Note: the PDK is modified. The flow below ran on IHP SG13G2 with a modified .lib file, in which the cells' delays, pin capacitances and power were randomly rescaled. The results are therefore not those of the original IHP SG13G2. The other PDK files (.lef, .gds, wire RC) are unchanged.

==> src/rtl/lfsr_period_monitor.sv <==
// rtl/lfsr_period_monitor.sv - LFSR stream period/balance monitor with maximal-length verdict
module lfsr_period_monitor #(
  parameter int WIDTH = 7,
  parameter int CNT_W = WIDTH + 1
) (
  input  logic             clk,
  input  logic             rst_n,
  input  logic             start,
  input  logic             in_valid,
  input  logic [WIDTH-1:0] in_data,
  output logic             busy,
  output logic             done,
  output logic [CNT_W-1:0] period,
  output logic [CNT_W-1:0] ones,
  output logic             maximal,
  output logic             lockup,
  output logic             timeout
);

  typedef enum logic [1:0] {S_IDLE, S_CAPTURE, S_MEASURE, S_DONE} state_t;

  localparam logic [CNT_W-1:0] FULL = CNT_W'(1) << WIDTH;

  state_t             state_q, state_d;
  logic [WIDTH-1:0]   ref_q, ref_d;
  logic [CNT_W-1:0]   cnt_q, cnt_d;
  logic [CNT_W-1:0]   ones_q, ones_d;
  logic [CNT_W-1:0]   period_q, period_d;
  logic               maximal_q, maximal_d;
  logic               lockup_q, lockup_d;
  logic               timeout_q, timeout_d;
  logic               busy_q, busy_d;
  logic               done_q, done_d;

  logic [CNT_W-1:0]   cnt_inc;
  logic [CNT_W-1:0]   ones_inc;
  logic               is_zero;
  logic               is_ref;

  assign cnt_inc  = cnt_q + CNT_W'(1);
  assign ones_inc = ones_q + CNT_W'(in_data[0]);
  assign is_zero  = (in_data == '0);
  assign is_ref   = (in_data == ref_q);

  always_ff @(posedge clk or negedge rst_n) begin
    if (!rst_n) begin
      state_q   <= S_IDLE;
      ref_q     <= '0;
      cnt_q     <= '0;
      ones_q    <= '0;
      period_q  <= '0;
      maximal_q <= 1'b0;
      lockup_q  <= 1'b0;
      timeout_q <= 1'b0;
      busy_q    <= 1'b0;
      done_q    <= 1'b0;
    end else begin
      state_q   <= state_d;
      ref_q     <= ref_d;
      cnt_q     <= cnt_d;
      ones_q    <= ones_d;
      period_q  <= period_d;
      maximal_q <= maximal_d;
      lockup_q  <= lockup_d;
      timeout_q <= timeout_d;
      busy_q    <= busy_d;
      done_q    <= done_d;
    end
  end

  always_comb begin
    state_d = state_q;
    case (state_q)
      S_IDLE:    if (start) state_d = S_CAPTURE;
      S_CAPTURE: if (in_valid) state_d = is_zero ? S_DONE : S_MEASURE;
      S_MEASURE: if (in_valid && (is_zero || is_ref || cnt_inc == FULL)) state_d = S_DONE;
      S_DONE:    if (start) state_d = S_CAPTURE;
      default:   state_d = S_IDLE;
    endcase
  end

  always_comb begin
    ref_d     = ref_q;
    cnt_d     = cnt_q;
    ones_d    = ones_q;
    period_d  = period_q;
    maximal_d = maximal_q;
    lockup_d  = lockup_q;
    timeout_d = timeout_q;
    case (state_q)
      S_IDLE, S_DONE: begin
        if (start) begin
          cnt_d     = '0;
          ones_d    = '0;
          period_d  = '0;
          maximal_d = 1'b0;
          lockup_d  = 1'b0;
          timeout_d = 1'b0;
        end
      end
      S_CAPTURE: begin
        if (in_valid) begin
          if (is_zero) lockup_d = 1'b1;
          else         ref_d    = in_data;
        end
      end
      S_MEASURE: begin
        // Priority: lock-up, return to reference, then sample budget exhausted.
        if (in_valid) begin
          if (is_zero) begin
            lockup_d = 1'b1;
            period_d = '0;
          end else if (is_ref) begin
            period_d  = cnt_inc;
            ones_d    = ones_inc;
            maximal_d = (cnt_inc == FULL - CNT_W'(1)) && (ones_inc == (FULL >> 1));
          end else if (cnt_inc == FULL) begin
            timeout_d = 1'b1;
            period_d  = '0;
          end else begin
            cnt_d  = cnt_inc;
            ones_d = ones_inc;
          end
        end
      end
      default: ;
    endcase
    busy_d = (state_d == S_CAPTURE) || (state_d == S_MEASURE);
    done_d = (state_d == S_DONE);
  end

  assign busy    = busy_q;
  assign done    = done_q;
  assign period  = period_q;
  assign ones    = ones_q;
  assign maximal = maximal_q;
  assign lockup  = lockup_q;
  assign timeout = timeout_q;

endmodule

==> config.mk <==
export PLATFORM = ihp-sg13g2
export DESIGN_NAME = lfsr_period_monitor
export DESIGN_NICKNAME = d
export VERILOG_FILES = /design/src/rtl/lfsr_period_monitor.sv
export SDC_FILE = /design/constraint.sdc
export NUM_CORES = 1
export LEC_CHECK = 0
export BUFFER_PORTS_ARGS = -buffer_cell sg13g2_buf_2
export CAP_MARGIN = 20
export CORE_ASPECT_RATIO = 1.1
export CORE_MARGIN = 30
export CORE_UTILIZATION = 60
export CTS_CLUSTER_DIAMETER = 60
export DETAILED_ROUTE_END_ITERATION = 10
export HOLD_SLACK_MARGIN = 0.15
export LIB_FILES = /design/modified/sg13g2_stdcell_typ_1p20V_25C.lib
export PLACE_DENSITY = 0.94
export SETUP_SLACK_MARGIN = 0.3
export SYNTH_ARGS = -nofsm -noshare
export SYNTH_HDL_FRONTEND = slang
export SYNTH_SLANG_ARGS = --single-unit
==> constraint.sdc <==
create_clock -name clk -period 2.65 [get_ports clk]
set_clock_uncertainty 0.1 [all_clocks]
set_input_delay 0.795 -clock clk [delete_from_list [all_inputs] [get_ports clk]]
set_output_delay 0.795 -clock clk [all_outputs]
set_load 0.01 [all_outputs]
==> ihp-sg13g2_excerpts/config.mk <==
# Some lines of ihp-sg13g2/config.mk
# A value set with ?= is a default, which the design's own settings replace.
export DONT_USE_CELLS += \
sg13g2_lgcp_1 \
sg13g2_sighold \
sg13g2_slgcp_1 \
sg13g2_dfrbp_2
export IO_PLACER_V ?= Metal2
export IO_PLACER_H ?= Metal3
export MIN_ROUTING_LAYER    ?= Metal2
export MAX_ROUTING_LAYER    ?= Metal5
==> ihp-sg13g2_excerpts/tech.lef <==
# Some lines of ihp-sg13g2/lef/sg13g2_tech.lef
LAYER Metal1
  TYPE ROUTING ;
  DIRECTION HORIZONTAL ;
  PITCH 0.42 ;
  WIDTH 0.16 ;
END Metal1
LAYER Metal2
  TYPE ROUTING ;
  DIRECTION VERTICAL ;
  PITCH 0.48 ;
  WIDTH 0.20 ;
END Metal2
LAYER Metal3
  TYPE ROUTING ;
  DIRECTION HORIZONTAL ;
  PITCH 0.42 ;
  WIDTH 0.20 ;
END Metal3
LAYER Metal4
  TYPE ROUTING ;
  DIRECTION VERTICAL ;
  PITCH 0.48 ;
  WIDTH 0.20 ;
END Metal4
LAYER Metal5
  TYPE ROUTING ;
  DIRECTION HORIZONTAL ;
  PITCH 0.42 ;
  WIDTH 0.20 ;
END Metal5
# Some lines of ihp-sg13g2/lef/sg13g2_stdcell.lef
SITE CoreSite
  CLASS CORE ;
  SIZE 0.48 BY 3.78 ;
END CoreSite
==> ihp-sg13g2_excerpts/setRC.tcl <==
# Some lines of ihp-sg13g2/setRC.tcl
# Resistance in kohm and capacitance in pF, per um of wire. Final timing uses extracted values instead.
set_layer_rc -layer Metal2 -resistance 2.53519E-03 -capacitance 1.69121E-04
set_layer_rc -layer Metal3 -resistance 1.54329E-03 -capacitance 1.82832E-04
set_layer_rc -layer Metal4 -resistance 6.31424E-04 -capacitance 1.66454E-04
set_layer_rc -layer Metal5 -resistance 6.84051E-04 -capacitance 8.57431E-05
set_wire_rc -signal -resistance 2.07259E-03 -capacitance 1.73072E-04
set_wire_rc -clock -resistance 2.48603E-03 -capacitance 1.44812E-04
==> ihp-sg13g2_excerpts/modified/cells.lib <==
/* modified .lib: these are not the original PDK's values */
/* An excerpt, not the whole library; the values are the modified ones that the flow read. Cells:
   for some kinds of gate, the type with the most instances after synthesis of run 1. Some cells of
   the worst setup path after synthesis of run 1 are included. Some of that path's arcs have their
   delay table, with only the index points near the path's slews and loads. Where several tables fit
   an arc's edges, the slowest sets its delay; tables that set no delay on this path are left out.
   Further tables are examples, with their first few index points only. Other cells, attributes and
   tables are omitted. */
/* /design/modified/sg13g2_stdcell_typ_1p20V_25C.lib (modified) */
library (sg13g2_stdcell_typ_1p20V_25C) {
  delay_model : table_lookup;
  capacitive_load_unit (1,pf);
  leakage_power_unit : "1pW";
  time_unit : "1ns";
  voltage_unit : "1V";
  input_threshold_pct_fall : 50;
  input_threshold_pct_rise : 50;
  nom_voltage : 1.2;
  output_threshold_pct_fall : 50;
  output_threshold_pct_rise : 50;
  slew_lower_threshold_pct_fall : 20;
  slew_lower_threshold_pct_rise : 20;
  slew_upper_threshold_pct_fall : 80;
  slew_upper_threshold_pct_rise : 80;
  power_lut_template (POWER_7x7ds1) {
    variable_1 : input_transition_time;
    variable_2 : total_output_net_capacitance;
  }
  lu_table_template (TIMING_DELAY_7x7ds1) {
    variable_1 : input_net_transition;
    variable_2 : total_output_net_capacitance;
  }
  power_lut_template (passive_POWER_7x1ds1) {
    variable_1 : input_transition_time;
  }
  cell (sg13g2_a21o_1) {
    area : 12.7008;
    pin (X) {
      direction : "output";
      function : "((A1*A2)+B1)";
      timing () {
        related_pin : "B1";
        timing_sense : positive_unate;
        timing_type : combinational;
        when : "(A1 * !A2)";
        cell_fall (TIMING_DELAY_7x7ds1) {
          index_1 ("0.0186, 0.0966, 0.174");
          index_2 ("0.001, 0.0234");
          values ( \
            "0.0910416, 0.156301", \
            "0.123776, 0.18941", \
            "0.14762, 0.214789" \
          );
        }
      }
    }
    pin (A1) {
      direction : "input";
      capacitance : 0.00195666;
    }
    pin (A2) {
      direction : "input";
      capacitance : 0.00202128;
    }
    pin (B1) {
      direction : "input";
      capacitance : 0.00189477;
    }
  }
  cell (sg13g2_a21oi_1) {
    area : 9.072;
    cell_leakage_power : 89.2921;
    pin (Y) {
      direction : "output";
      function : "!((A1*A2)+B1)";
    }
    pin (A1) {
      direction : "input";
      capacitance : 0.00217002;
    }
    pin (A2) {
      direction : "input";
      capacitance : 0.00219563;
    }
    pin (B1) {
      direction : "input";
      capacitance : 0.00207237;
    }
  }
  cell (sg13g2_a22oi_1) {
    area : 10.8486;
    pin (Y) {
      direction : "output";
      function : "!((A1*A2)+(B1*B2))";
      timing () {
        related_pin : "A2";
        timing_sense : negative_unate;
        timing_type : combinational;
        when : "(A1 * B1)";
        cell_fall (TIMING_DELAY_7x7ds1) {
          index_1 ("0.174, 0.3294, 0.6408");
          index_2 ("0.001, 0.0234");
          values ( \
            "0.1001, 0.215477", \
            "0.129742, 0.270028", \
            "0.171125, 0.356217" \
          );
        }
      }
    }
    pin (A1) {
      direction : "input";
      capacitance : 0.0022346;
    }
    pin (A2) {
      direction : "input";
      capacitance : 0.0022289;
    }
    pin (B1) {
      direction : "input";
      capacitance : 0.00218727;
    }
    pin (B2) {
      direction : "input";
      capacitance : 0.00217108;
    }
  }
  cell (sg13g2_and2_1) {
    area : 9.072;
    cell_leakage_power : 114.216;
    pin (X) {
      direction : "output";
      function : "(A*B)";
      timing () {
        related_pin : "A";
        timing_sense : positive_unate;
        timing_type : combinational;
        cell_rise (TIMING_DELAY_7x7ds1) {
          index_1 ("0.0186, 0.0966");
          index_2 ("0.001, 0.0234");
          values ( \
            "0.0556899, 0.113469", \
            "0.0827292, 0.141326" \
          );
        }
      }
    }
    pin (A) {
      direction : "input";
      capacitance : 0.00231373;
    }
    pin (B) {
      direction : "input";
      capacitance : 0.00230787;
    }
  }
  cell (sg13g2_buf_16) {
    area : 45.36;
    pin (X) {
      direction : "output";
      function : "A";
      timing () {
        related_pin : "A";
        timing_sense : positive_unate;
        timing_type : combinational;
        cell_fall (TIMING_DELAY_7x7ds1) {
          index_1 ("0.0186, 0.0966, 0.174");
          index_2 ("0.001, 0.3744");
          values ( \
            "0.0700664, 0.143812", \
            "0.111174, 0.186356", \
            "0.138468, 0.215916" \
          );
        }
      }
    }
    pin (A) {
      direction : "input";
      capacitance : 0.0110824;
    }
  }
  cell (sg13g2_buf_8) {
    area : 23.5872;
    cell_leakage_power : 574.933;
    pin (X) {
      direction : "output";
      function : "A";
    }
    pin (A) {
      direction : "input";
      capacitance : 0.00556776;
    }
  }
  cell (sg13g2_dfrbpq_1) {
    area : 48.9888;
    cell_leakage_power : 342.046;
    pin (Q) {
      direction : "output";
      function : "IQ";
      timing () {
        related_pin : "CLK";
        timing_sense : non_unate;
        timing_type : rising_edge;
        cell_rise (TIMING_DELAY_7x7ds1) {
          index_1 ("0.0186, 0.0966, 0.174");
          index_2 ("0.001, 0.0234");
          values ( \
            "0.0937872, 0.132934", \
            "0.11633, 0.155821", \
            "0.131731, 0.17115" \
          );
        }
      }
    }
    pin (CLK) {
      direction : "input";
      capacitance : 0.00224344;
      internal_power () {
        rise_power (passive_POWER_7x1ds1) {
          index_1 ("0.0186, 0.0966, 0.174");
          values ( \
            "0.0123724, 0.0119398, 0.0119693" \
          );
        }
      }
    }
    pin (D) {
      direction : "input";
      capacitance : 0.00114989;
    }
    pin (RESET_B) {
      direction : "input";
      capacitance : 0.00412019;
    }
    ff (IQ,IQN) {
      clear : "RESET_B'";
      clocked_on : "CLK";
      next_state : "D";
    }
  }
  cell (sg13g2_inv_1) {
    area : 5.4432;
    cell_leakage_power : 45.9923;
    pin (Y) {
      direction : "output";
      function : "!(A)";
      timing () {
        related_pin : "A";
        timing_sense : negative_unate;
        timing_type : combinational;
        cell_rise (TIMING_DELAY_7x7ds1) {
          index_1 ("0.0186, 0.0966, 0.174");
          index_2 ("0.001, 0.0234, 0.039");
          values ( \
            "0.0234438, 0.0967825, 0.146076", \
            "0.0454101, 0.145212, 0.19647", \
            "0.0563836, 0.183574, 0.24081" \
          );
        }
      }
    }
    pin (A) {
      direction : "input";
      capacitance : 0.00200722;
    }
  }
  cell (sg13g2_mux2_1) {
    area : 18.144;
    cell_leakage_power : 120.706;
    pin (X) {
      direction : "output";
      function : "(!S*A0)+(S*A1)";
      timing () {
        related_pin : "A0";
        timing_sense : positive_unate;
        timing_type : combinational;
        cell_rise (TIMING_DELAY_7x7ds1) {
          index_1 ("0.0186, 0.0966");
          index_2 ("0.001, 0.0234, 0.039");
          values ( \
            "0.0839835, 0.159055, 0.206242", \
            "0.121735, 0.19716, 0.24445" \
          );
        }
      }
      internal_power () {
        related_pin : "S";
        rise_power (POWER_7x7ds1) {
          index_1 ("0.0186, 0.0966, 0.174");
          index_2 ("0.001, 0.0234, 0.039");
          values ( \
            "0.00934907, 0.00974109, 0.00976942", \
            "0.00925499, 0.00962713, 0.00968728", \
            "0.00922286, 0.00952207, 0.00958552" \
          );
        }
      }
    }
    pin (A0) {
      direction : "input";
      capacitance : 0.00247469;
    }
    pin (A1) {
      direction : "input";
      capacitance : 0.0025673;
    }
    pin (S) {
      direction : "input";
      capacitance : 0.00449478;
    }
  }
  cell (sg13g2_nand2_1) {
    area : 7.2576;
    cell_leakage_power : 64.184;
    pin (Y) {
      direction : "output";
      function : "!(A*B)";
      internal_power () {
        related_pin : "B";
        rise_power (POWER_7x7ds1) {
          index_1 ("0.0186, 0.0966");
          index_2 ("0.001, 0.0234, 0.039");
          values ( \
            "0.00237851, 0.00255841, 0.00252831", \
            "0.00219249, 0.00239242, 0.00239876" \
          );
        }
      }
    }
    pin (A) {
      direction : "input";
      capacitance : 0.00204901;
    }
    pin (B) {
      direction : "input";
      capacitance : 0.00211447;
    }
  }
  cell (sg13g2_nand4_1) {
    area : 10.8864;
    pin (Y) {
      direction : "output";
      function : "!(A*B*C*D)";
      timing () {
        related_pin : "D";
        timing_sense : negative_unate;
        timing_type : combinational;
        cell_rise (TIMING_DELAY_7x7ds1) {
          index_1 ("0.0966, 0.174");
          index_2 ("0.001, 0.0234");
          values ( \
            "0.0770395, 0.164111", \
            "0.099814, 0.205663" \
          );
        }
      }
    }
    pin (A) {
      direction : "input";
      capacitance : 0.00203843;
    }
    pin (B) {
      direction : "input";
      capacitance : 0.00213734;
    }
    pin (C) {
      direction : "input";
      capacitance : 0.00215064;
    }
    pin (D) {
      direction : "input";
      capacitance : 0.00212953;
    }
  }
  cell (sg13g2_nor2_1) {
    area : 7.2576;
    cell_leakage_power : 43.9495;
    pin (Y) {
      direction : "output";
      function : "!(A+B)";
    }
    pin (A) {
      direction : "input";
      capacitance : 0.00255417;
    }
    pin (B) {
      direction : "input";
      capacitance : 0.00245201;
    }
  }
  cell (sg13g2_nor4_2) {
    area : 21.7728;
    pin (Y) {
      direction : "output";
      function : "!(A+B+C+D)";
      timing () {
        related_pin : "D";
        timing_sense : negative_unate;
        timing_type : combinational;
        cell_rise (TIMING_DELAY_7x7ds1) {
          index_1 ("0.0186, 0.0966, 0.174");
          index_2 ("0.001, 0.0468");
          values ( \
            "0.056662, 0.309322", \
            "0.0787489, 0.332633", \
            "0.0950131, 0.357481" \
          );
        }
      }
    }
    pin (A) {
      direction : "input";
      capacitance : 0.00483746;
    }
    pin (B) {
      direction : "input";
      capacitance : 0.00480241;
    }
    pin (C) {
      direction : "input";
      capacitance : 0.00476453;
    }
    pin (D) {
      direction : "input";
      capacitance : 0.00464853;
    }
  }
  cell (sg13g2_o21ai_1) {
    area : 9.072;
    cell_leakage_power : 79.7832;
    pin (Y) {
      direction : "output";
      function : "!((A1+A2)*B1)";
      timing () {
        related_pin : "A1";
        timing_sense : negative_unate;
        timing_type : combinational;
        cell_rise (TIMING_DELAY_7x7ds1) {
          index_1 ("0.0186, 0.0966");
          index_2 ("0.001, 0.0234, 0.039");
          values ( \
            "0.0695152, 0.232572, 0.344223", \
            "0.0991622, 0.266273, 0.378219" \
          );
        }
      }
    }
    pin (A1) {
      direction : "input";
      capacitance : 0.00232637;
    }
    pin (A2) {
      direction : "input";
      capacitance : 0.00230501;
    }
    pin (B1) {
      direction : "input";
      capacitance : 0.00221464;
    }
  }
  cell (sg13g2_or2_1) {
    area : 9.072;
    cell_leakage_power : 50.5538;
    pin (X) {
      direction : "output";
      function : "(A+B)";
    }
    pin (A) {
      direction : "input";
      capacitance : 0.00165406;
    }
    pin (B) {
      direction : "input";
      capacitance : 0.00153907;
    }
  }
  cell (sg13g2_or4_1) {
    area : 14.5152;
    pin (X) {
      direction : "output";
      function : "(A+B+C+D)";
      timing () {
        related_pin : "B";
        timing_sense : positive_unate;
        timing_type : combinational;
        cell_fall (TIMING_DELAY_7x7ds1) {
          index_1 ("0.0186, 0.0966, 0.174");
          index_2 ("0.001, 0.0234");
          values ( \
            "0.161379, 0.23875", \
            "0.184987, 0.262497", \
            "0.202615, 0.280668" \
          );
        }
      }
    }
    pin (A) {
      direction : "input";
      capacitance : 0.00173386;
    }
    pin (B) {
      direction : "input";
      capacitance : 0.00167309;
    }
    pin (C) {
      direction : "input";
      capacitance : 0.00165114;
    }
    pin (D) {
      direction : "input";
      capacitance : 0.00159613;
    }
  }
  cell (sg13g2_xnor2_1) {
    area : 14.5152;
    cell_leakage_power : 85.6975;
    pin (Y) {
      direction : "output";
      function : "!(A^B)";
      timing () {
        related_pin : "A";
        timing_sense : non_unate;
        timing_type : combinational;
        cell_rise (TIMING_DELAY_7x7ds1) {
          index_1 ("0.0186, 0.0966");
          index_2 ("0.001, 0.0234, 0.039");
          values ( \
            "0.0359014, 0.123034, 0.182389", \
            "0.0540789, 0.144265, 0.20386" \
          );
        }
      }
    }
    pin (A) {
      direction : "input";
      capacitance : 0.00466609;
    }
    pin (B) {
      direction : "input";
      capacitance : 0.0042233;
    }
  }
}
The following results are with the modified .lib, not the original.
Yosys cells after proc, flatten, opt, wreduce, memory -nomap -nowiden. Index checks and enable logic that the tools add are counted. W data, S select, Z words.

Bits of input ports: 11. Register bits after elaboration: 38. Word-level logic and storage cells: 85. Output and inout port bits: 21.

Reduce and logical (&&, ||, !) cells: 17. Bitwise gates (word level): 1. Add/subtract/negate cells: 2. Mux-type cells: 34. Equality and inequality tests: 21.

Operators by type and width (count): $mux W8 (13); $pmux W8 S2 (3); $eq A8 B7 Y1 const B (2); $ne A2 B2 Y1 const B (6); $reduce_and A6 Y1 (2); $mux W1 (11); $reduce_and A5 Y1 (2); $add A8 B1 Y8 (1); $add A8 B1 Y8 const B (1); $eq A2 B2 Y1 const B (4); $eq A8 B8 Y1 const B (1); $eq A7 B7 Y1 (1); $logic_not A7 Y1 (1); $mux W2 (3); $ne A2 B1 Y1 const B (3); $pmux W1 S2 (3); $pmux W2 S3 (1); $reduce_and A3 Y1 (2); $eq A2 B1 Y1 const B (2); $ne A4 B4 Y1 const B (1); $reduce_and A4 Y1 (1); $reduce_or A2 Y1 (2); $logic_or A1 B1 Y1 (3); $ne A3 B3 Y1 const B (1); 4 further kinds (5).

Depth between registers and ports, before layout. Gate-level depths: netlist of run 1.

Depth after elaboration: 8. Mapped depth: 8.

Worst setup path after synthesis of run 1. Ideal clock, no wire load.

Path type: input-to-reg. Start: input in_data[0]. End: register cnt_q[4]. Library setup time: 0.071 ns. Stages: 8. Path slack: 0.809 ns. Path buffers: 2. Data arrival time: 1.669 ns. Cells stage by stage: buf_16 -> or4_1 -> nor4_2 -> a22oi_1 -> nand4_1 -> buf_8 -> a21oi_1 -> a21o_1.

Word-level cells in the longest chain between the ends: 3.

RTL lines: from (decl) (RTL line 10) `input logic [WIDTH-1:0] in_data,`; $eq A7 B7 Y1 / $logic_not A7 Y1 (equally long branches) (RTL line 43, 42); $ne A2 B2 Y1 (no line); $reduce_and A6 Y1 (no line) (*); to (signal assigned) (RTL line 60) `cnt_q <= cnt_d;`; to (decl) (RTL line 26) `logic [CNT_W-1:0] cnt_q, cnt_d;`.

Every way passes the cells marked *; elsewhere a longest branch is shown, timed or not. A chain may end at the register's enable or synchronous reset.

Worst setup path after layout of run 1.
Start: input in_data[0]. End: register period_q[1], in the netlist period[1].

Word-level cells in the longest chain between the ends: 5.

RTL lines: $eq A7 B7 Y1 (RTL line 43) `assign is_ref = (in_data == ref_q);`; $mux W8 (RTL line 113) `end else if (is_ref) begin`; $mux W8 (RTL line 110) `if (is_zero) begin`; $mux W8 (RTL line 109) `if (in_valid) begin`; $pmux W8 S2 (RTL line 90) `case (state_q)`; to (signal assigned) (RTL line 62) `period_q <= period_d;`; to (decl) (RTL line 28) `logic [CNT_W-1:0] period_q, period_d;`.

Several ways; a longest one is shown, not always the timed one. The select of a mux whose other input is x is not followed.

Cells and area after synthesis of run 1, for the excerpt's cell types.
Cells by type: dfrbpq_1 (count 38, area 1861.6 µm²); nand2_1 (count 21, area 152.4 µm²); mux2_1 (count 16, area 290.3 µm²); a21oi_1 (count 16, area 145.2 µm²); o21ai_1 (count 14, area 127.0 µm²); a21o_1 (count 12, area 152.4 µm²); xnor2_1 (count 9, area 130.6 µm²); nor2_1 (count 9, area 65.3 µm²); inv_1 (count 7, area 38.1 µm²); or2_1 (count 6, area 54.4 µm²); nand4_1 (count 4, area 43.5 µm²); and2_1 (count 4, area 36.3 µm²); buf_8 (count 3, area 70.8 µm²); a22oi_1 (count 3, area 32.5 µm²); or4_1 (count 2, area 29.0 µm²); buf_16 (count 1, area 45.4 µm²); nor4_2 (count 1, area 21.8 µm²); other types (17) (count 43, area 455.4 µm²); total (count 209, area 3752.1 µm²).

Worst setup path after synthesis of run 1, arc by arc. Ideal clock, no wire load.

Path type: input-to-reg. Arrival at the input port: 0.7950 ns.

Arc by arc: buf_16 (timing arc A -> X, transitions fall -> fall, input slew 0.0000 ns, output load 0.0212 pF, arc delay 0.0642 ns, output arrival 0.8592 ns); or4_1 (timing arc B -> X, transitions fall -> fall, input slew 0.0215 ns, output load 0.0045 pF, arc delay 0.1743 ns, output arrival 1.0336 ns); nor4_2 (timing arc D -> Y, transitions fall -> rise, input slew 0.0417 ns, output load 0.0159 pF, arc delay 0.1457 ns, output arrival 1.1793 ns); a22oi_1 (timing arc A2 -> Y, transitions rise -> fall, input slew 0.1765 ns, output load 0.0104 pF, arc delay 0.1493 ns, output arrival 1.3286 ns); nand4_1 (timing arc D -> Y, transitions fall -> rise, input slew 0.1025 ns, output load 0.0080 pF, arc delay 0.1065 ns, output arrival 1.4351 ns); buf_8 (timing arc A -> X, transitions rise -> rise, input slew 0.0808 ns, output load 0.0264 pF, arc delay 0.1066 ns, output arrival 1.5417 ns); a21oi_1 (timing arc B1 -> Y, transitions rise -> fall, input slew 0.0326 ns, output load 0.0018 pF, arc delay 0.0286 ns, output arrival 1.5703 ns); a21o_1 (timing arc B1 -> X, transitions fall -> fall, input slew 0.0366 ns, output load 0.0012 pF, arc delay 0.0991 ns, output arrival 1.6694 ns).

Data arrival time: 1.6694 ns. Required time: 2.4788 ns. Path slack: 0.8094 ns.

The following results are with the modified .lib, not the original.
==> flow_summary.json, run 1 <==
{
  "final_nets": 288,
  "start_util": 0.631,
  "post_synth.cell_area_avg_um2": 18.0,
  "synthCells": 209,
  "fin_area_um2": 4520,
  "std_cell_rows": 21,
  "grt_pass1_vias": 1776,
  "clock.fmax_mhz": 494,
  "die_w_um": 135,
  "p_leak_uw": 0.0863,
  "ys_types": 34,
  "slew_violations": 0,
  "end_kind": "flip-flop",
  "rsz0062_at_grt": "false",
  "period_needed_ns": 2.02,
  "yosysSeqAreaShare": 0.496,
  "yosysWarnings": 1,
  "cts_buffer_depth": 2,
  "cts.sinks": 38,
  "cts-root-buf": "buf_4",
  "routedWlPerCell_um": 26.5,
  "tapcell.inserted": 0,
  "cts_tree": "built",
  "peakVddDrop_mv": 2.89,
  "syn_area_um2": 3750,
  "relSlewSlack": 0.839,
  "hold_viol_final": 0,
  "cts.clk_slew.worst_paths_ns": 0.04,
  "placed_area_um2": 3920,
  "status": "completed",
  "syn_nets": 220,
  "routed_wl_um": 7350,
  "drc": 0,
  "vias_per_cell": 6.45,
  "route.metal4.wl_um": 297,
  "crit_required_ns": 2.71,
  "dp_slack_ns": 0.458,
  "antenna_found_initial": 0,
  "insertion_delay_ns": 0.23,
  "ys_top_cells_by_area": "dfrbpq_1 (50%), mux2_1 (7.7%), nand2_1 (4.1%), a21o_1 (4.1%), a21oi_1 (3.9%)",
  "setup_slack_ns": 0.627,
  "wl_metal2_um": 4080,
  "crit_arrival_ns": 2.08,
  "port_buffers": 31,
  "min_period_over_period": 0.763,
  "core_area_um2": 5940,
  "diodes": 0,
  "finalSetupViolCount": 0,
  "antenna_left": 0,
  "yosysMostFrequentCell": "dfrbpq_1",
  "track_usage": 0.0537,
  "hpwl_um": 5040,
  "drive_above_1_share": 0.177,
  "ios": 32,
  "cts_resized": 0,
  "nFillCells": 252,
  "tightestPinTransition_ns": 0.404,
  "synth-seq-cells": 38,
  "syn_to_final_growth_pct": 20.6,
  "synth_top_area_frac": 0.496,
  "critPathKind": "in -> reg",
  "multi_input_area_um2": 1680,
  "drv_fanout": 0,
  "seqCellArea_um2": 1860,
  "num_vias": 1786,
  "power.density_nw_per_um2": 416,
  "grt_max_degree": 9,
  "htree_levels": 3,
  "critPathLaunchType": "primary input",
  "synth_area_leader_cell": "dfrbpq_1",
  "drtIter0Drc": 130,
  "yosys_most_used_dff": "dfrbpq_1",
  "grt.overflow.total": 0,
  "wl_metal3_um": 2960,
  "hp-class": "reg -> reg",
  "cts_hold_buf": 27,
  "die_area_um2": 19400,
  "gp_congestion": 0.497,
  "cap_violations": 0,
  "synth_common_cells": "dfrbpq_1 (38), nand2_1 (21), a21oi_1 (16), mux2_1 (16), o21ai_1 (14)",
  "path_max_fanout": 8,
  "fp.dieH_um": 143,
  "cts_buffers": 9,
  "post-cts-setup-buffers": 0,
  "grt_pass1_wl_um": 11500,
  "tns_ns": 0,
  "drtPass1Iterations": 4
}
-- power breakdown --
group	switching [uW]	total, uW	internal, uW
Sequential	56.6	1090	1030
Combinational	173	447	274
Clock	110	346	237
-- cell usage in the layout, fill, tap and decap left out, types with 9 or more instances in the layout --
| cell type | Yosys | final |
|---|---|---|
| dfrbpq_1 | 38 | 38 |
| buf_2 | 1 | 31 |
| dlygate4sd3_1 | 0 | 27 |
| nand2_1 | 21 | 21 |
| a21oi_1 | 16 | 16 |
| mux2_1 | 16 | 16 |
| o21ai_1 | 14 | 14 |
| a21o_1 | 12 | 12 |
| buf_4 | 2 | 11 |
| nand3_1 | 10 | 10 |
| xnor2_1 | 9 | 9 |
| nor2_1 | 9 | 9 |
| buf_1 | 3 | 9 |
-- final cells by class --
type	count	area share
flip-flops and latches	38	0.412
multi-input cells	154	0.371
repair buffers	67	0.174
clock buffers	11	0.0353
inverters	7	0.00842
-- routing by layer --
metal / share of wire / GRT usage / vias up
Metal1: - / - / 902
Metal5: 0.0018 / 0 / -
Metal4: 0.040 / 0.00120 / 2
Metal3: 0.40 / 0.0765 / 54
Metal2: 0.56 / 0.145 / 828
-- logic make-up (layout without fill, tap and decap cells) --
group	count (synthesis)	in the layout	share of synthesized area
compound gates	47	47	0.130
xor+xnor	11	11	0.0426
buf+inv	17	85	0.0571
flops	38	38	0.496
mux	16	16	0.0774
simple gates	80	80	0.197
-- worst paths after layout --
| kind | startpoint | endpoint | slack (ns) | depth (start not counted) |
|---|---|---|---|---|
| max in group asynchronous | rst_n | ones[1]$_DFFE_PN0P_ | 1.33 | 3 |
| min in group asynchronous | rst_n | cnt_q[1]$_DFFE_PN0P_ | 0.65 | 1 |
| hold reg to reg | ref_q[4]$_DFFE_PN0P_ | ref_q[4]$_DFFE_PN0P_ | 0.15 | 1 |
| hold / removal | ref_q[4]$_DFFE_PN0P_ | ref_q[4]$_DFFE_PN0P_ | 0.15 | 1 |
| setup reg to reg | state_q[1]$_DFF_PN0_ | cnt_q[6]$_DFFE_PN0P_ | 1.10 | 7 |
| setup / recovery | in_data[0] | period[1]$_DFFE_PN0P_ | 0.63 | 8 |
-- sequential cells by signal, indices dropped and copies added, names as in the netlist --
signal / cells
busy: 1
cnt_q: 8
done: 1
lockup: 1
maximal: 1
ones: 8
period: 8
ref_q: 7
state_q: 2
timeout: 1
-- worst max-delay path, cell delays in order --
cell	delay, ns
buf_2	0.06
buf_1	0.16
xnor2_1	0.09
nand4_1	0.17
nor2_1	0.17
nand3b_1	0.33
a21oi_1	0.16
mux2_1	0.14
-- metrics by stage --
stage / util / hold slack (ns) / total power (uW) / cells
detailed placement: 0.660 / 0.0941 / 1460 / 239
global placement: 0.660 / 0.0862 / 1440 / 239
floorplan: - / 0.0744 / 1430 / 209
CTS: 0.761 / 0.152 / 1870 / 277
global route: 0.761 / 0.158 / 1950 / 277
finish: 0.761 / 0.153 / 1880 / 277
Power figures use the tool's default switching activity.
==> inputs of run 2 (changes only) <==
--- a/config.mk
+++ b/config.mk
@@ -9,12 +9,12 @@
 export CAP_MARGIN = 20
 export CORE_ASPECT_RATIO = 1.1
 export CORE_MARGIN = 30
-export CORE_UTILIZATION = 60
+export CORE_UTILIZATION = 51
 export CTS_CLUSTER_DIAMETER = 60
 export DETAILED_ROUTE_END_ITERATION = 10
 export HOLD_SLACK_MARGIN = 0.15
 export LIB_FILES = /design/modified/sg13g2_stdcell_typ_1p20V_25C.lib
-export PLACE_DENSITY = 0.94
+export PLACE_DENSITY = 0.86
 export SETUP_SLACK_MARGIN = 0.3
 export SYNTH_ARGS = -nofsm -noshare
 export SYNTH_HDL_FRONTEND = slang
==> constraint.sdc (replaced) <==
create_clock -name clk -period 1.8 [get_ports clk]
set_clock_uncertainty 0.1 [all_clocks]
set_input_delay 0.54 -clock clk [delete_from_list [all_inputs] [get_ports clk]]
set_output_delay 0.54 -clock clk [all_outputs]
set_load 0.01 [all_outputs]
The following results are with the modified .lib, not the original.
==> run 2 against run 1 <==
Die area up 9.9%. Core utilization down 12 points. Largest cell class unchanged. Worst hold slack worse by 0.0015 ns. Total power up 49%. Non-clock buffer count up 4. Flip-flop and latch count unchanged. Global-route usage down 0.82 points. Cell area up 0.48%. Routed wire length down 4.2%.
==> flow_summary.json, run 2 (synthesis gave the netlist of run 1 again) <==
{
  "drv_fanout": 0,
  "period_needed_ns": 1.49,
  "layout_commonest_cell": "dfrbpq_1",
  "drtPass1Iterations": 4,
  "start_util": 0.532,
  "cp_num_buf_inv": 2,
  "antenna_found_initial": 0,
  "grtUsagemetal4": 0,
  "tapcell.inserted": 0,
  "slew_violations": 0,
  "port_buffers": 31,
  "nFillCells": 357,
  "cts_tree": "built",
  "antenna_left": 0,
  "crit_path_cell_trace": "buf_2 -> or4_1 -> nor4_2 -> a22oi_1 -> nand4_1 -> buf_1 -> nand3_1 -> o21ai_1",
  "metal2_usage": 0.118,
  "cts.sinks": 38,
  "cts_buffer_depth": 2,
  "rsz0062_at_grt": "false",
  "clock.fmax_mhz": 671,
  "cts-root-buf": "buf_4",
  "cap_violations": 0,
  "gp_congestion": 0.496,
  "fp.dieH_um": 150,
  "p_leak_uw": 0.131,
  "syn_to_final_growth_pct": 21.1,
  "cts.clk_slew.worst_paths_ns": 0.05,
  "r2r_cells": 4,
  "critPathLaunchType": "primary input",
  "dp_slack_ns": 0.0668,
  "finalSetupViolCount": 0,
  "crit_arrival_ns": 1.54,
  "crit_required_ns": 1.85,
  "grt_pass1_wl_um": 10800,
  "power.density_nw_per_um2": 615,
  "grt_max_degree": 9,
  "path_max_fanout": 6,
  "routed_wl_um": 7040,
  "cp_slowest_cell": "or4_1",
  "rrSetupSlack_ns": 0.48,
  "die_w_um": 142,
  "cpPeakStageDelay_ns": 0.19,
  "hp-start": "ref_q[2]$_DFFE_PN0P_",
  "hpwl_um": 5080,
  "critPathTopFamily": "simple AND/OR/NAND/NOR gates",
  "final_nets": 292,
  "hold_viol_final": 0,
  "htree_levels": 3,
  "busiest_layer": "Metal2",
  "hp-class": "reg -> reg",
  "cts_buffers": 9,
  "end_kind": "flip-flop",
  "die_area_um2": 21300,
  "num_vias": 1718,
  "min_period_over_period": 0.828,
  "critPathKind": "in -> reg",
  "track_usage": 0.0454,
  "rr_endpoint": "ones[6]$_DFFE_PN0P_",
  "tns_ns": 0,
  "drtIter0Drc": 92,
  "ios": 32,
  "grt.overflow.total": 0,
  "vias_per_cell": 6.11,
  "layout_common_cells": "dfrbpq_1 (38), buf_2 (34), dlygate4sd3_1 (23)",
  "drc": 0,
  "holdPathStages": 1,
  "tightestPinTransition_ns": 0.421,
  "drive_above_1_share": 0.203,
  "peakVddDrop_mv": 11.3,
  "core_area_um2": 7050,
  "std_cell_rows": 23,
  "diodes": 0,
  "setup_slack_ns": 0.309,
  "grt_use_metal3": 0.0690,
  "routedWlPerCell_um": 25.1,
  "grt_pass1_vias": 1740,
  "relSlewSlack": 0.832,
  "r2r_start": "cnt_q[2]$_DFFE_PN0P_",
  "worstHoldEndpoint": "ref_q[2]$_DFFE_PN0P_",
  "insertion_delay_ns": 0.24,
  "status": "completed"
}
==> run 2: worst register-to-register path, stage delays in order (launching register included) <==
cell and delay (ns):
dfrbpq_1 0.14, nand4_1 0.20, or4_1 0.24, o21ai_1 0.37
a21o_1 0.21
==> run 2: layer usage <==
layer | wire length [um] | share of wire | vias up
Metal1 | - | - | 908
Metal4 | 218 | 0.031 | 0
Metal2 | 3970 | 0.56 | 757
Metal5 | 0 | 0 | -
Metal3 | 2860 | 0.41 | 53
==> run 2: per-stage QoR <==
step	utilization	cell area [um^2]	cells	power, uW	hold slack (ns)
after floorplan	-	3770	209	2110	0.0744
after global placement	0.563	3970	243	2140	0.0866
after detailed placement	0.563	3970	243	2160	0.0876
after CTS	0.639	4510	277	2780	0.152
after global routing	0.644	4550	281	2900	0.162
final	0.644	4550	281	2800	0.151
==> run 2: power by group <==
group | internal [uW] | switching (uW) | total, uW
registers | 1520 | 76.6 | 1590
logic | 437 | 253 | 691
clock network | 349 | 164 | 513
total | 2300 | 494 | 2800
==> run 2: how the worst max path moves through the flow <==
stage,start,to,slack (ns),cells past startpoint
after floorplan,in_data[0],cnt_q[6]$_DFFE_PN0P_,0.23,8
after global routing,in_data[4],cnt_q[3]$_DFFE_PN0P_,0.27,8
final,in_data[4],cnt_q[3]$_DFFE_PN0P_,0.31,8
after global placement,in_data[4],period[5]$_DFFE_PN0P_,0.09,8
after detailed placement,in_data[4],period[3]$_DFFE_PN0P_,0.07,8
after CTS,in_data[4],period[2]$_DFFE_PN0P_,0.31,8
==> run 2: area by class of cell <==
class,instances,area [um^2],area share
sequential,38,1860,0.410
inverter,7,38.1,0.00838
timing repair buffer,71,786,0.173
multi-input combinational,154,1700,0.374
clock buffer,11,160,0.0351
==> run 2: timing repair <==
action | CTS | global route
resized for setup | 0 | 1
hold buffers | 23 | 0
setup buffers | 0 | 4
endpoints found under the hold margin | 23 | 0
endpoints found under the setup margin | 0 | 16
==> inputs of run 3 (changes only) <==
--- a/config.mk
+++ b/config.mk
@@ -5,16 +5,17 @@
 export SDC_FILE = /design/constraint.sdc
 export NUM_CORES = 1
 export LEC_CHECK = 0
+export ABC_AREA = 1
 export BUFFER_PORTS_ARGS = -buffer_cell sg13g2_buf_2
 export CAP_MARGIN = 20
 export CORE_ASPECT_RATIO = 1.1
 export CORE_MARGIN = 30
-export CORE_UTILIZATION = 51
+export CORE_UTILIZATION = 57
 export CTS_CLUSTER_DIAMETER = 60
 export DETAILED_ROUTE_END_ITERATION = 10
 export HOLD_SLACK_MARGIN = 0.15
 export LIB_FILES = /design/modified/sg13g2_stdcell_typ_1p20V_25C.lib
-export PLACE_DENSITY = 0.86
+export PLACE_DENSITY = 0.9
 export SETUP_SLACK_MARGIN = 0.3
 export SYNTH_ARGS = -nofsm -noshare
 export SYNTH_HDL_FRONTEND = slang
==> constraint.sdc (replaced) <==
create_clock -name clk -period 1.5 [get_ports clk]
set_clock_uncertainty 0.1 [all_clocks]
set_input_delay 0.45 -clock clk [delete_from_list [all_inputs] [get_ports clk]]
set_output_delay 0.45 -clock clk [all_outputs]
set_load 0.01 [all_outputs]
The following results are with the modified .lib, not the original.
==> run 3 against run 2 <==
Core utilization increased by 16 points. Setup slack got worse by 0.091 ns. Critical path depth is 3 higher. First-iteration DRC count is 100% higher. Non-clock buffer count grew 25. Clock power grew 22%. Register-to-register slack worse by 0.24 ns. Critical endpoint is now ones[0]$_DFFE_PN0P_. Largest cell class unchanged.
==> flow_summary.json, run 3 <==
{
  "antenna_left": 0,
  "core_area_um2": 6350,
  "slew_violations": 0,
  "synth_area_leader_cell": "dfrbpq_1",
  "hp-start": "cnt_q[1]$_DFFE_PN0P_",
  "switching_share": 0.211,
  "holdPathStages": 2,
  "critPathKind": "in -> reg",
  "yosysWarnings": 1,
  "yosysSeqAreaShare": 0.501,
  "ios": 32,
  "relSlewSlack": 0.911,
  "htree_levels": 3,
  "gp_congestion": 0.487,
  "cts.sinks": 38,
  "routedWlPerCell_um": 26.8,
  "routed_wl_um": 9380,
  "syn_nets": 258,
  "std_cell_rows": 22,
  "drtIter0Drc": 186,
  "crit_arrival_ns": 1.35,
  "r2r_cells": 9,
  "num_vias": 2174,
  "worstHoldEndpoint": "cnt_q[1]$_DFFE_PN0P_",
  "cts_buffers": 9,
  "comb_power_share": 0.372,
  "hpwl_um": 5350,
  "synth_compound_area_frac": 0.0464,
  "pwr-share-clk": 0.143,
  "cts-root-buf": "buf_4",
  "die_w_um": 137,
  "wl_metal2_um": 4830,
  "grt_max_degree": 9,
  "syn_area_um2": 3710,
  "nFillCells": 240,
  "intPower_uw": 3440,
  "yosys_most_used_dff": "dfrbpq_1",
  "period_needed_ns": 1.28,
  "layout_commonest_cell": "nor2_1",
  "diodes": 0,
  "route.metal4.wl_um": 1140,
  "power.density_nw_per_um2": 853,
  "status": "completed",
  "ys_types": 22,
  "fp.dieH_um": 145,
  "synth_xor_area_frac": 0.0938,
  "hold_viol_final": 0,
  "drtPass1Iterations": 4,
  "insertion_delay_ns": 0.24,
  "start_util": 0.585,
  "path_common_cell": "nand2_2",
  "tns_ns": 0,
  "cts_buffer_depth": 2,
  "cap_violations": 0,
  "port_buffers": 31,
  "drc": 0,
  "r2r_start": "cnt_q[0]$_DFFE_PN0P_",
  "rrSetupSlack_ns": 0.24,
  "whs_ns": 0.157,
  "wl_metal3_um": 3360,
  "track_usage": 0.0539,
  "rr_endpoint": "period[5]$_DFFE_PN0P_",
  "drv_fanout": 0,
  "cts_tree": "built",
  "rsz0062_at_grt": "true",
  "synth_common_cells": "nor2_1 (53), nand2_1 (47), dfrbpq_1 (38), inv_1 (20), xnor2_1 (20)",
  "cts.clk_slew.worst_paths_ns": 0.05,
  "vias_per_cell": 6.21,
  "yosysMostFrequentCell": "nor2_1",
  "critPathLaunchType": "primary input",
  "p_seq_frac": 0.484,
  "p_switching_uw": 920,
  "final_cells": 350,
  "syn_to_final_growth_pct": 37.5,
  "clock.fmax_mhz": 780,
  "finalSetupViolCount": 0,
  "cpPeakStageDelay_ns": 0.12,
  "dp.cells": 287,
  "post_synth.cell_area_avg_um2": 15.0,
  "grt_pass1_vias": 1895,
  "die_area_um2": 19800,
  "finalPower_uw": 4360,
  "drive_above_1_share": 0.246,
  "final_nets": 361,
  "cp_slowest_cell": "buf_8",
  "muxShareOfSynthArea": 0.0293,
  "grt_pass1_wl_um": 12200,
  "tightestPinTransition_ns": 0.224,
  "synth_top_area_frac": 0.501,
  "crit_required_ns": 1.57,
  "synth_simple_gate_area_frac": 0.287,
  "end_kind": "flip-flop",
  "synthCells": 247,
  "p_leak_uw": 0.0864,
  "synth-seq-cells": 38,
  "peakVddDrop_mv": 4.56,
  "hp-class": "reg -> reg",
  "antenna_found_initial": 0,
  "synth_comb_area_leader": "simple AND/OR/NAND/NOR gates",
  "layout_common_cells": "nor2_1 (47), dfrbpq_1 (36), nand2_1 (33), dlygate4sd3_1 (33), buf_2 (31)",
  "min_period_over_period": 0.854,
  "path_max_fanout": 8,
  "crit_path_cell_trace": "buf_2 -> xnor2_1 -> nand2_2 -> nor2_2 -> nand2_2 -> nand2_2 -> buf_1 -> o21ai_1 -> buf_8 -> nand2_1 -> nand2_1",
  "ys_top_cells_by_area": "dfrbpq_1 (50%), nor2_1 (10%), nand2_1 (9.2%), xnor2_1 (7.8%), o21ai_1 (3.7%)",
  "grt.overflow.total": 0,
  "tapcell.inserted": 0
}
-- run 3: cell count changes after synthesis, sizes merged, moves of 4 or more --
| cell | before | now |
|---|---|---|
| nor2 | 9 | 59 |
| nand2 | 23 | 48 |
| inv | 7 | 22 |
| a21oi | 18 | 4 |
| a21o | 12 | 0 |
| xnor2 | 9 | 20 |
| mux2 | 16 | 6 |
| nor3 | 4 | 12 |
| buf | 10 | 4 |
| or2 | 6 | 0 |
| nand3 | 10 | 6 |
| nor4 | 5 | 1 |
-- run 3: layout make-up --
cell class | instances | area, um^2 | share of cell area
Sequential cell | 38 | 1870 | 0.365
Timing Repair Buffer | 96 | 1160 | 0.227
Inverter | 22 | 127 | 0.0249
Clock buffer | 11 | 160 | 0.0313
Multi-Input combinational cell | 183 | 1800 | 0.352
-- run 3: worst max-delay path by stage --
stage | cells after the start | start | endpoint | slack [ns]
2_1_floorplan | 10 | in_data[3] | cnt_q[0]$_DFFE_PN0P_ | 0.30
3_3_place_gp | 11 | in_data[0] | period[1]$_DFFE_PN0P_ | 0.03
3_5_place_dp | 11 | in_data[0] | period[6]$_DFFE_PN0P_ | 0.02
4_1_cts | 11 | in_data[0] | period[6]$_DFFE_PN0P_ | 0.31
5_1_grt | 11 | in_data[1] | ones[0]$_DFFE_PN0P_ | 0.18
6_report | 11 | in_data[1] | ones[0]$_DFFE_PN0P_ | 0.22
-- run 3: timing repair --
item | in CTS | in global routing
gates resized for setup | 4 | 32
setup buffers | 2 | 17
pin swaps | 2 | 20
endpoints found under the hold margin | 33 | 0
hold buffers | 33 | 0
setup endpoints to repair | 20 | 26
-- run 3: stage by stage --
stage	setup slack, ns	instance area, um^2	util
2_1_floorplan	0.298	3730	-
6_report	0.219	5110	0.804
4_1_cts	0.308	4800	0.757
3_3_place_gp	0.0321	4080	0.642
5_1_grt	0.179	5110	0.804
3_5_place_dp	0.0197	4080	0.642
-- run 3: routing by layer --
metal,share of wire,track usage,up-vias
Metal1,-,-,1015
Metal2,0.51,0.151,994
Metal3,0.36,0.0741,159
Metal4,0.12,0,6
Metal5,0.0058,0,-
-- run 3: logic make-up after synthesis --
family          count (synthesis)
compound gates                 19
xor+xnor                       24
buf+inv                        26
flops                          38
mux                             6
simple gates                  134
-- run 3: critical path: cells and delay by family --
kind	cells	cell delay, ns
buf+inv	3	0.29
simple gates	6	0.42
compound gates	1	0.11
xor+xnor	1	0.07
-- run 3: power by group through the flow --
stage / Sequential, uW / Clock, uW / Combinational [uW]
2_1_floorplan: 2140 / 0 / 590
3_3_place_gp: 2120 / 0 / 920
3_5_place_dp: 2130 / 0 / 954
4_1_cts: 2100 / 622 / 1400
5_1_grt: 2130 / 665 / 1730
6_report: 2110 / 624 / 1620
